`src/rtl/ud_counter_param_if.sv`:
```
// Control and status bundle for ud_counter_param. The flag signal is named sat instead of wrap
// when UD_COUNTER_SATURATE_EN is defined.
interface ud_counter_param_if #(
    parameter int unsigned WIDTH = 4
) ();
    logic             en;
    logic             up;
    logic             load;
    logic [WIDTH-1:0] load_val;
    logic [WIDTH-1:0] count;
`ifdef UD_COUNTER_SATURATE_EN
    logic             sat;
`else
    logic             wrap;
`endif
    logic             at_zero;
    logic             at_max;

`ifdef UD_COUNTER_SATURATE_EN
    modport master (output en, up, load, load_val, input count, sat, at_zero, at_max);
    modport slave  (input en, up, load, load_val, output count, sat, at_zero, at_max);
`else
    modport master (output en, up, load, load_val, input count, wrap, at_zero, at_max);
    modport slave  (input en, up, load, load_val, output count, wrap, at_zero, at_max);
`endif
endinterface

```
`src/rtl/ud_counter_param.sv`:
```
// Parametrised up/down counter with modulus MAX_VAL+1, load clamp and a registered wrap pulse.
// Define UD_COUNTER_SATURATE_EN to saturate at the bounds and report blocked steps on sat.
module ud_counter_param #(
    parameter int unsigned WIDTH     = 4,
    parameter int unsigned MAX_VAL   = 15,
    parameter int unsigned RESET_VAL = 0
) (
    input logic               clk,
    input logic               reset,
    ud_counter_param_if.slave bus
);
    localparam logic [WIDTH-1:0] MaxVal   = WIDTH'(MAX_VAL);
    localparam logic [WIDTH-1:0] ResetVal = WIDTH'(RESET_VAL);

    if (WIDTH < 2 || WIDTH > 32) begin : g_bad_width
        $error("ud_counter_param: WIDTH must be in 2..32");
    end
    if (MAX_VAL < 1 || 64'(MAX_VAL) > ((64'(1) << WIDTH) - 64'(1))) begin : g_bad_max
        $error("ud_counter_param: MAX_VAL must be in 1..2^WIDTH-1");
    end
    if (RESET_VAL > MAX_VAL) begin : g_bad_reset
        $error("ud_counter_param: RESET_VAL must not exceed MAX_VAL");
    end

    logic [WIDTH-1:0] count_q, count_d;
    logic             flag_q, flag_d;

    always_comb begin
        count_d = count_q;
        flag_d  = 1'b0;
        if (bus.load) begin
            count_d = (bus.load_val > MaxVal) ? MaxVal : bus.load_val;
        end else if (bus.en) begin
            if (bus.up) begin
                if (count_q == MaxVal) begin
                    flag_d = 1'b1;
`ifdef UD_COUNTER_SATURATE_EN
                    count_d = MaxVal;
`else
                    count_d = '0;
`endif
                end else begin
                    count_d = count_q + WIDTH'(1);
                end
            end else begin
                if (count_q == '0) begin
                    flag_d = 1'b1;
`ifdef UD_COUNTER_SATURATE_EN
                    count_d = '0;
`else
                    count_d = MaxVal;
`endif
                end else begin
                    count_d = count_q - WIDTH'(1);
                end
            end
        end
    end

    always_ff @(posedge clk) begin
        if (reset) begin
            count_q <= ResetVal;
            flag_q  <= 1'b0;
        end else begin
            count_q <= count_d;
            flag_q  <= flag_d;
        end
    end

    assign bus.count   = count_q;
`ifdef UD_COUNTER_SATURATE_EN
    assign bus.sat     = flag_q;
`else
    assign bus.wrap    = flag_q;
`endif
    assign bus.at_zero = (count_q == '0);
    assign bus.at_max  = (count_q == MaxVal);
endmodule

```
`src/flat_wrapper.sv`:
```
// flat-port wrapper written by rule: the top's interface ports become plain ports
module ud_counter_param_flat 
#(
    parameter int unsigned WIDTH     = 4,
    parameter int unsigned MAX_VAL   = 15,
    parameter int unsigned RESET_VAL = 0
)
  (clk, reset, bus_en, bus_up, bus_load, bus_load_val, bus_count, bus_wrap, bus_at_zero, bus_at_max);
  ud_counter_param_if #(.WIDTH(WIDTH)) bus_i ();
  input logic clk;
  input logic reset;
  input wire logic [$bits(bus_i.en)-1:0] bus_en;
  input wire logic [$bits(bus_i.up)-1:0] bus_up;
  input wire logic [$bits(bus_i.load)-1:0] bus_load;
  input wire logic [$bits(bus_i.load_val)-1:0] bus_load_val;
  output wire logic [$bits(bus_i.count)-1:0] bus_count;
  output wire logic [$bits(bus_i.wrap)-1:0] bus_wrap;
  output wire logic [$bits(bus_i.at_zero)-1:0] bus_at_zero;
  output wire logic [$bits(bus_i.at_max)-1:0] bus_at_max;
  assign bus_i.en = bus_en;
  assign bus_i.up = bus_up;
  assign bus_i.load = bus_load;
  assign bus_i.load_val = bus_load_val;
  assign bus_count = bus_i.count;
  assign bus_wrap = bus_i.wrap;
  assign bus_at_zero = bus_i.at_zero;
  assign bus_at_max = bus_i.at_max;
  ud_counter_param #(.WIDTH(WIDTH), .MAX_VAL(MAX_VAL), .RESET_VAL(RESET_VAL)) u_core (.clk(clk), .reset(reset), .bus(bus_i));
endmodule
```
`config.mk`:
```
export PLATFORM = asap7
export DESIGN_NAME = ud_counter_param_flat
export DESIGN_NICKNAME = d
export VERILOG_FILES = /design/src/rtl/ud_counter_param_if.sv /design/src/rtl/ud_counter_param.sv /design/src/flat_wrapper.sv
export SDC_FILE = /design/constraint.sdc
export NUM_CORES = 1
export LEC_CHECK = 0
export BUFFER_PORTS_ARGS = -buffer_cell BUFx4_ASAP7_75t_R
export CAP_MARGIN = 20
export CORE_AREA = 1 1 5.1 5.3
export CORNER = WC
export DETAILED_ROUTE_END_ITERATION = 12
export DIE_AREA = 0 0 6.1 6.3
export MAX_ROUTING_LAYER = M5
export SLEW_MARGIN = 40
export SYNTH_ARGS = -nofsm -noshare
export SYNTH_HDL_FRONTEND = slang
export SYNTH_SLANG_ARGS = --single-unit
```
`constraint.sdc`:
```
# times in ps, capacitances in fF
create_clock -name clk -period 420 [get_ports clk]
set_input_delay 105 -clock clk [delete_from_list [all_inputs] [get_ports clk]]
set_output_delay 105 -clock clk [all_outputs]
set_load 1 [all_outputs]
```
# Word-level counts from Yosys, hierarchy flattened

Cells that the tools add are included.

Register bits after elaboration: 5
Bits of input ports: 9
Output and inout bits: 7
Word-level logic and storage cells: 17

Add/subtract/negate cells: 2
Eq/ne operators: 1
Muxes and demuxes: 8
Bitwise gates (word level): 1
Reductions and logical operators: 3

Operators by type and width:

| kind                                             | number |
|---|---|
| 2-to-1 mux 4 bit                                 | 5 |
| adder 4 x 1 -> 4 bit, second input constant      | 1 |
| == test 4 bit, second input constant             | 1 |
| logical NOT 4 bit                                | 1 |
| subtractor 4 x 1 -> 4 bit, second input constant | 1 |
| 2-to-1 mux 1 bit                                 | 3 |
| OR reduction 3 bit                               | 1 |
| nonzero test 2 bit                               | 1 |
| NOT 1 bit                                        | 1 |

# Logic depth before layout (Yosys ltp)

Gate-level depths: netlist (run 1).

Depth in word-level cells: 5
Gate-level depth with buffers: 5

# Worst setup path before layout (run 1)

No wires, ideal clock.

Path type: register to register
From: reg u_core.count_q[0], in the netlist u_core.bus.count[0]
To: reg u_core.count_q[1], in the netlist u_core.bus.count[1]
Arrival time: 298.9 ps
Data required time: 393.1 ps
Slack: 94.3 ps
Stages on the path, launching flop included: 6
Buffers on the path: 1
Cell sequence: DFFHQNx1 XOR2x2 AND2x2 XNOR2x1 OA211x2 BUFx6f

Longest elaborated chain between the ends: 5
Elaborated cells on any way between the ends: 9
Those cells by class: add/sub: 2; eq/ne: 1; mux: 5; reduce/logical: 1

Ends and longest elaborated chain:

| what                                                    | RTL line                                       | RTL |
|---|---|---|
| start, declared                                         | ud_counter_param.sv:25                         | `logic [WIDTH-1:0] count_q, count_d;` |
| start signal, assigned                                  | ud_counter_param.sv:62                         | `count_q <= ResetVal;` |
| start signal, assigned                                  | ud_counter_param.sv:65                         | `count_q <= count_d;` |
| subtractor 4 x 1 -> 4 bit, or another cell as far along | ud_counter_param.sv:54                         | `count_d = count_q - WIDTH'(1);` |
| 2-to-1 mux 4 bit, on equally long branches              | ud_counter_param.sv:46, ud_counter_param.sv:35 |  |
| 2-to-1 mux 4 bit *                                      | ud_counter_param.sv:34                         | `if (bus.up) begin` |
| 2-to-1 mux 4 bit *                                      | ud_counter_param.sv:33                         | `end else if (bus.en) begin` |
| 2-to-1 mux 4 bit *                                      | ud_counter_param.sv:31                         | `if (bus.load) begin` |

Every way passes the cells marked *; elsewhere a longest branch is shown, timed or not. The select of a mux whose other input is x is not followed.
A chain may end at the register's enable or synchronous reset.

# Worst setup path in the final report (run 1)

From: reg u_core.count_q[2], in the netlist u_core.bus.count[2]
To: out bus_at_zero

Longest elaborated chain between the ends: 1

Ends and longest elaborated chain:

| what              | RTL line               | RTL |
|---|---|---|
| logical NOT 4 bit | ud_counter_param.sv:76 | `assign bus.at_zero = (count_q == '0);` |
| end, declared     | flat_wrapper.sv:18     | `output wire logic [$bits(bus_i.at_zero)-1:0] bus_at_zero;` |

Every way passes these cells.

==> results of run 1 <==
[per-layer routing]
metal / vias to the layer above / GRT usage [%] / wire length (um)
M7: - / - / 0
M6: 0 / - / 0
M4: 11 / 2.18 / 11
M3: 29 / 7.00 / 51
M2: 270 / 9.12 / 51
M1: 208 / - / -
M5: 0 / 2.72 / 7
[how the worst min path moves through the flow]
stage	start	to	cells after the start
6_report	reset	u_core.bus.count[2]	3
5_1_grt	reset	u_core.bus.count[2]	3
4_1_cts	reset	u_core.bus.count[2]	3
3_5_place_dp	u_core.bus.count[1]	u_core.bus.wrap	3
3_3_place_gp	u_core.bus.count[2]	u_core.bus.count[2]	3
2_1_floorplan	bus_en	u_core.bus.wrap	1
[cell usage in the layout, fill, tap and decap left out, types with 2 or more instances in the layout]
cell type  instances
OR4x1              5
INVx1              7
DFFHQNx1           5
BUFx4             15
AND2x2             3
AO21x1             2
OR3x1              3
NOR2x1             2
INVx4              2
AND3x1             2
BUFx2              7
AND4x1             3
[state kept, by name (all words and copies together) (netlist names)]
signal,count
u_core.bus.count,4
u_core.bus.wrap,1
[layout make-up]
type	count	area share (%)
clock buffers	4	3.49
well taps	30	10.5
repair buffers	18	20.9
flip-flops and latches	5	17.5
multi-input cells	32	41.0
inverters	10	6.63
[where the power goes]
part           switching (mW)  internal (mW)
Clock                 0.00499        0.00743
Combinational         0.00531        0.00726
Sequential           0.000764         0.0122
Total                  0.0111         0.0269
[worst min-delay path: cells and delay by family]
kind	cells	cell delay [ps]
buffers and inverters	1	31
and+or+nand+nor	1	12
AOI/OAI and AO/OA	1	24
[through the flow]
step	hold WS, ps	setup slack (ps)	utilization, %	std cells
after floorplan	111	94.3	-	49
after global placement	134	92.6	49.2	95
after detailed placement	134	86.3	49.2	95
after CTS	99.1	30.8	50.9	99
after global routing	98.3	21.9	50.9	99
final	99.0	31.7	50.9	99
[logic make-up after synthesis]
group / Yosys count / synth area share [%]
buf+inv: 12 / 13.7
flops: 5 / 25.8
compound gates: 7 / 13.9
xor+xnor: 3 / 8.76
simple gates: 22 / 37.9
==> results.json, run 1 <==
{
  "via_per_inst": 5.23,
  "syn_to_final_growth_pct": 47.7,
  "pin_count": 16,
  "drive_gt1_share_pct": 47.8,
  "rsz0062_at_grt": "no",
  "grt_max_degree": 10,
  "cpPeakStageDelay_ps": 96,
  "design_area_sq_um": 8.35,
  "drv_slew": 0,
  "ys_ff_latch": 5,
  "path_clk_slew_ps": 21,
  "syn_inst": 49,
  "gp_congestion": 0.545,
  "crit_start": "u_core.bus.count[2]",
  "cts_setup_buffers": 0,
  "cts_hold_buf": 0,
  "overflow": 0,
  "syn-cell-area_sq_um": 5.66,
  "fmax_mhz": 2580,
  "die_y_um": 6.30,
  "synth_seq_area_share_pct": 25.8,
  "multiInputGateArea_sq_um": 3.43,
  "syn_avg_cell_area_sq_um": 0.115,
  "cp_max_fo": 5,
  "setup-violations-final": 0,
  "worst-slew-pin-transition_ps": 62.2,
  "fill_cells": 94,
  "dpl_cell_area_sq_um": 8.06,
  "cts_root_buf": "BUFx2",
  "grt.total_usage_pct": 5.48,
  "die_area_sq_um": 38.4,
  "nets": 79,
  "synth_nets": 58,
  "crit_family": "flip-flops",
  "dr.pass1.iters": 2,
  "fin_crit_ps": 388,
  "vias": 518,
  "core_sq_um": 16.4,
  "max_cap_viol_count": 0,
  "hold_path_class": "input port to register",
  "period_share_pct": 92.4,
  "endpoint": "bus_at_zero",
  "cp_data_arrival_time_ps": 283,
  "grt_pass1_vias": 483,
  "initial_core_util_pct": 34.5,
  "r2r_end": "u_core.bus.wrap",
  "routed_wirelength_um": 121,
  "clock_sinks": 5,
  "synth.area.top_cells": "DFFHQNx1 26%, OR4x1 9.0%, AND4x1 5.4%",
  "crit_type": "register to output port",
  "synth_top_area_share_pct": 25.8,
  "regArea_sq_um": 1.46,
  "irDropWorstVdd_mv": 1.41,
  "leakagePower_nw": 104,
  "drtIter0Drc": 4,
  "crit_required_ps": 315,
  "outcome": "finished clean",
  "hold_viol": 0,
  "hpwl_um": 98.7,
  "relSlewSlack_pct": 80.5,
  "synth_top_area_cell": "DFFHQNx1",
  "ant_nets": 0,
  "critPathLaunchType": "register",
  "numCtsBuffers": 3,
  "grt_first_pass_wirelength_um": 200,
  "r2r_start": "u_core.bus.count[2]",
  "remaining_drc_errors": 0,
  "rr_worst_depth": 5,
  "io_buffer_count": 15,
  "netlist_top_cells_count": "7 x INVx1, 5 x DFFHQNx1, 5 x OR4x1",
  "cp_slowest_cell": "DFFHQNx1",
  "yosys_warnings": 1,
  "end_kind": "output port",
  "cts_tree": "done",
  "n_antenna_cell": 0,
  "row_count": 15,
  "htreeDepth": 1,
  "worstSkewPairLatency_ps": 53,
  "finalSetupTns_ps": 0,
  "synth_most_common_cell": "INVx1",
  "path_buf_inv": 2,
  "cts-resized-gates": 0,
  "die_w_um": 6.10,
  "wl_per_cell_um": 1.22,
  "rrSetupSlack_ps": 89,
  "synthDistinctLibCells": 25,
  "p_per_area_mw_per_mm2": 4560,
  "total_power_mw": 0.0381,
  "crit_chain": "BUFx2, AND4x1, BUFx4",
  "async_reset_ff_share_pct": 0,
  "fin_worst_skew_ps": 2.44,
  "clk_path_buf_depth": 2,
  "ys.flop_type": "DFFHQNx1",
  "cp_num_cells": 3
}
Note: power is estimated with default switching activity, not from simulation.
==> run 2: changes to the inputs <==
--- a/config.mk
+++ b/config.mk
@@ -8,9 +8,12 @@
 export BUFFER_PORTS_ARGS = -buffer_cell BUFx4_ASAP7_75t_R
 export CAP_MARGIN = 20
-export CORE_AREA = 1 1 5.1 5.3
+export CELL_PAD_IN_SITES_DETAIL_PLACEMENT = 1
+export CELL_PAD_IN_SITES_GLOBAL_PLACEMENT = 2
+export CORE_MARGIN = 1
+export CORE_UTILIZATION = 28
 export CORNER = WC
 export DETAILED_ROUTE_END_ITERATION = 12
-export DIE_AREA = 0 0 6.1 6.3
 export MAX_ROUTING_LAYER = M5
+export PLACE_DENSITY_LB_ADDON = 0.1
 export SLEW_MARGIN = 40
 export SYNTH_ARGS = -nofsm -noshare
==> constraint.sdc (replaced) <==
# times in ps, capacitances in fF
create_clock -name clk -period 420 [get_ports clk]
set_input_delay 105 -clock clk [delete_from_list [all_inputs] [get_ports clk]]
set_output_delay 105 -clock clk [all_outputs]
set_load 5 [all_outputs]
==> results.json, run 2 (synthesis results as in run 1) <==
{
  "cts_tree": "done",
  "cp_slowest_cell": "DFFHQNx1",
  "fin_worst_skew_ps": 3.18,
  "cts-resized-gates": 0,
  "outcome": "finished clean",
  "cts_root_buf": "BUFx2",
  "hold_viol": 0,
  "wl_per_cell_um": 1.24,
  "n_antenna_cell": 0,
  "overflow": 0,
  "layout_common_cells": "15 x BUFx4, 7 x INVx1, 7 x BUFx2, 5 x OR4x1, 5 x DFFHQNx1",
  "hpwl_um": 109,
  "crit_type": "register to output port",
  "design_area_sq_um": 8.41,
  "path_buf_inv": 2,
  "place_ws_ps": 92.5,
  "clock_sinks": 5,
  "syn_to_final_growth_pct": 48.7,
  "whs_ps": 99.5,
  "dpl_cell_area_sq_um": 8.12,
  "cts_hold_buf": 0,
  "die_y_um": 6.49,
  "finalSetupTns_ps": 0,
  "drtIter0Drc": 18,
  "final_util_pct": 44.0,
  "initial_core_util_pct": 29.6,
  "drv_slew": 0,
  "cts_setup_buffers": 0,
  "grtUsagem2_pct": 10.0,
  "cp_data_arrival_time_ps": 281,
  "die_w_um": 6.49,
  "cp_max_fo": 4,
  "period_share_pct": 91.9,
  "grt_pass1_vias": 533,
  "grt_first_pass_wirelength_um": 230,
  "crit_chain": "OR4x1, INVx1, BUFx4",
  "final_common_cell": "BUFx4",
  "crit_required_ps": 315,
  "routed_wirelength_um": 125,
  "use_m4_pct": 1.70,
  "worst-slew-pin-transition_ps": 59.8,
  "grt.total_usage_pct": 5.62,
  "dr.pass1.iters": 2,
  "setup-violations-final": 0,
  "numCtsBuffers": 3,
  "pin_count": 16,
  "fmax_mhz": 2590,
  "row_count": 16,
  "via_per_inst": 5.03,
  "hold_path_class": "input port to register",
  "setup_ws_ps": 34.1,
  "critPathLaunchType": "register",
  "htreeDepth": 1,
  "remaining_drc_errors": 0,
  "fin_crit_ps": 386,
  "vias": 508,
  "place_inst": 97,
  "die_area_sq_um": 42.2,
  "use_m3_pct": 7.66,
  "grt_max_degree": 10,
  "grt.busiest_layer": "M2",
  "crit_family": "flip-flops",
  "largest_register_ffs": 4,
  "rsz0062_at_grt": "no",
  "path_clk_slew_ps": 20,
  "end_kind": "output port",
  "ant_nets": 0,
  "cpPeakStageDelay_ps": 96,
  "instances_no_fill": 101,
  "nets": 79,
  "worstSkewPairLatency_ps": 52,
  "drive_gt1_share_pct": 47.8,
  "relSlewSlack_pct": 81.3,
  "gp_congestion": 0.506,
  "max_cap_viol_count": 0,
  "core_sq_um": 19.1,
  "clk_path_buf_depth": 2,
  "irDropWorstVdd_mv": 1.24,
  "io_buffer_count": 15,
  "p_per_area_mw_per_mm2": 4710,
  "leakagePower_nw": 104,
  "total_power_mw": 0.0396
}
==> run 2: cell counts in the layout (fill, tap and decap cells not counted) <==
Identical to the previous run, type by type.
==> run 2: worst paths after layout <==
path | start | end | slack (ps) | depth (start not counted)
worst max register to register | u_core.bus.count[2] | u_core.bus.wrap | 99 | 5
worst min-delay path | reset | u_core.bus.count[2] | 100 | 3
worst min register to register | u_core.bus.count[1] | u_core.bus.wrap | 129 | 3
worst max-delay path | u_core.bus.count[3] | bus_at_max | 34 | 3
==> run 2: where the power goes <==
part	leakage [nW]	total, mW	switching [mW]	internal [mW]
clock	3.77	0.0120	0.00454	0.00741
combinational	86.5	0.0149	0.00748	0.00730
sequential	13.9	0.0128	0.000543	0.0122
==> run 2: final cells by class <==
| cell class | instances | area [sq um] |
|---|---|---|
| Tap cell | 32 | 0.933 |
| Fill cell | 141 | 10.7 |
| Inverter | 10 | 0.554 |
| Multi-Input combinational cell | 32 | 3.43 |
| Clock buffer | 4 | 0.292 |
| Sequential cell | 5 | 1.46 |
| Timing Repair Buffer | 18 | 1.75 |
==> run 2: layer usage <==
layer	routed length, um	share of wire (%)
M7	0	0
M6	0	0
M5	5	4.0
M4	10	8.0
M3	55	44
M2	53	42
==> run 2: worst min-delay path, cell delays in order <==
cell	delay, ps
BUFx4	31
AO21x1	24
NAND3x1	12
==> run 3: changes to the inputs <==
Settings changed: SETUP_SLACK_MARGIN set to 40.0.
==> results.json, run 3 (synthesis results as in run 1) <==
{
  "outcome": "finished clean",
  "grt_first_pass_wirelength_um": 231,
  "n_antenna_cell": 0,
  "rsz0062_at_grt": "no",
  "largest_register_ffs": 4,
  "fin_worst_skew_ps": 3.22,
  "p_comb_share_pct": 41.1,
  "core_sq_um": 19.1,
  "crit_required_ps": 315,
  "initial_core_util_pct": 29.6,
  "p_seq_share_pct": 30.3,
  "vias": 530,
  "io_buffer_count": 15,
  "wirelength_m2_um": 57,
  "setup-violations-final": 0,
  "hpwl_um": 109,
  "grt.busiest_layer": "M2",
  "layout_common_cells": "15 x BUFx4, 10 x BUFx2, 7 x INVx1, 5 x OR4x1, 5 x DFFHQNx1",
  "overflow": 0,
  "hold_path_class": "input port to register",
  "wl_m4_um": 10,
  "dr.pass1.iters": 2,
  "wl_m3_um": 60,
  "fmax_mhz": 2700,
  "max_cap_viol_count": 0,
  "numCtsBuffers": 3,
  "critPathLaunchType": "register",
  "drtIter0Drc": 11,
  "endpoint": "bus_at_zero",
  "wl_per_cell_um": 1.22,
  "remaining_drc_errors": 0,
  "pwr-share-clk_pct": 28.6,
  "leakagePower_nw": 119,
  "drv_slew": 0,
  "grt.total_usage_pct": 5.64,
  "r2r_end": "u_core.bus.count[2]",
  "crit_type": "register to output port",
  "path_clk_slew_ps": 20,
  "drive_gt1_share_pct": 53.2,
  "use_m3_pct": 7.66,
  "whs_ps": 99.4,
  "die_area_sq_um": 42.2,
  "use_m4_pct": 1.70,
  "htreeDepth": 1,
  "row_count": 16,
  "clock_sinks": 5,
  "nets": 87,
  "worstSkewPairLatency_ps": 53,
  "design_area_sq_um": 9.19,
  "period_share_pct": 88.1,
  "pin_count": 16,
  "cts_tree": "done",
  "via_per_inst": 4.86,
  "gp_congestion": 0.506,
  "dpl_cell_area_sq_um": 8.12,
  "ant_nets": 0,
  "irDropWorstVdd_mv": 1.25,
  "rr_worst_depth": 6,
  "clk_path_buf_depth": 2,
  "switching_share_pct": 31.2,
  "p_per_area_mw_per_mm2": 4550,
  "syn_to_final_growth_pct": 62.4,
  "cp_max_fo": 5,
  "crit_start": "u_core.bus.count[1]",
  "end_kind": "output port",
  "finalSetupTns_ps": 0,
  "fin_crit_ps": 370,
  "intPower_mw": 0.0287,
  "die_y_um": 6.49,
  "relSlewSlack_pct": 82.7,
  "die_w_um": 6.49,
  "rrSetupSlack_ps": 83,
  "cp_data_arrival_time_ps": 265,
  "worst-slew-pin-transition_ps": 55.2,
  "grt_max_degree": 10,
  "r2r_start": "u_core.bus.count[2]",
  "hold_viol": 0,
  "cts_root_buf": "BUFx2",
  "switching_power_mw": 0.0130,
  "routed_wirelength_um": 133,
  "grt_pass1_vias": 538,
  "grtUsagem2_pct": 10.1,
  "final_common_cell": "BUFx4"
}
==> run 3: cell types whose count changed in the layout (fill, tap and decap cells not counted), sizes merged <==
cell,delta
BUF,+8
==> run 3: power by group through the flow <==
stage	Clock (mW)	Combinational [mW]	Sequential [mW]
final	0.0120	0.0172	0.0127
after global routing	0.0126	0.0180	0.0127
after CTS	0.0121	0.0158	0.0127
after detailed placement	0	0.0150	0.0131
after global placement	0	0.0150	0.0131
after floorplan	0	0.00927	0.0140
==> run 3: what timing repair did <==
action                     4_1_cts  5_1_grt
gates resized for setup          2        1
setup buffers                    2        6
setup endpoints to repair        2        2
pin swaps                        0        1
hold buffers                     0        0
cloned                           0        0
==> run 3: cell type report <==
type | count | area, sq um
Tap cell | 32 | 0.933
Fill cell | 147 | 9.94
Sequential cell | 5 | 1.46
Timing Repair Buffer | 26 | 2.52
Clock buffer | 4 | 0.292
Inverter | 10 | 0.554
Multi-Input combinational cell | 32 | 3.43
==> run 3: worst max-delay path: stages (launching register included) <==
cell and delay, ps:
DFFHQNx1 79, BUFx3 43, AND4x1 47, BUFx4 43
==> run 3: metrics by stage <==
stage	cells	util [%]	power (mW)	setup WS [ps]
after floorplan	49	-	0.0233	83.8
after global placement	97	42.5	0.0281	91.6
after detailed placement	97	42.5	0.0281	92.5
after CTS	103	44.9	0.0406	40.1
after global routing	109	48.0	0.0434	41.2
final	109	48.0	0.0418	49.9
==> run 3: routing by layer <==
layer  part of all wire (%)  vias to the layer above
M1                        -                      223
M6                        0                        0
M5                      3.8                        0
M3                       45                       27
M7                        0                        -
M4                      7.5                        9
M2                       43                      271
==> run 3: worst min path at each step <==
stage | startpoint | endpoint | depth (start not counted)
2_1_floorplan | bus_en | u_core.bus.wrap | 1
3_3_place_gp | u_core.bus.count[0] | u_core.bus.wrap | 3
3_5_place_dp | u_core.bus.count[1] | u_core.bus.wrap | 3
4_1_cts | reset | u_core.bus.count[2] | 3
5_1_grt | reset | u_core.bus.count[2] | 3
6_report | reset | u_core.bus.count[2] | 3
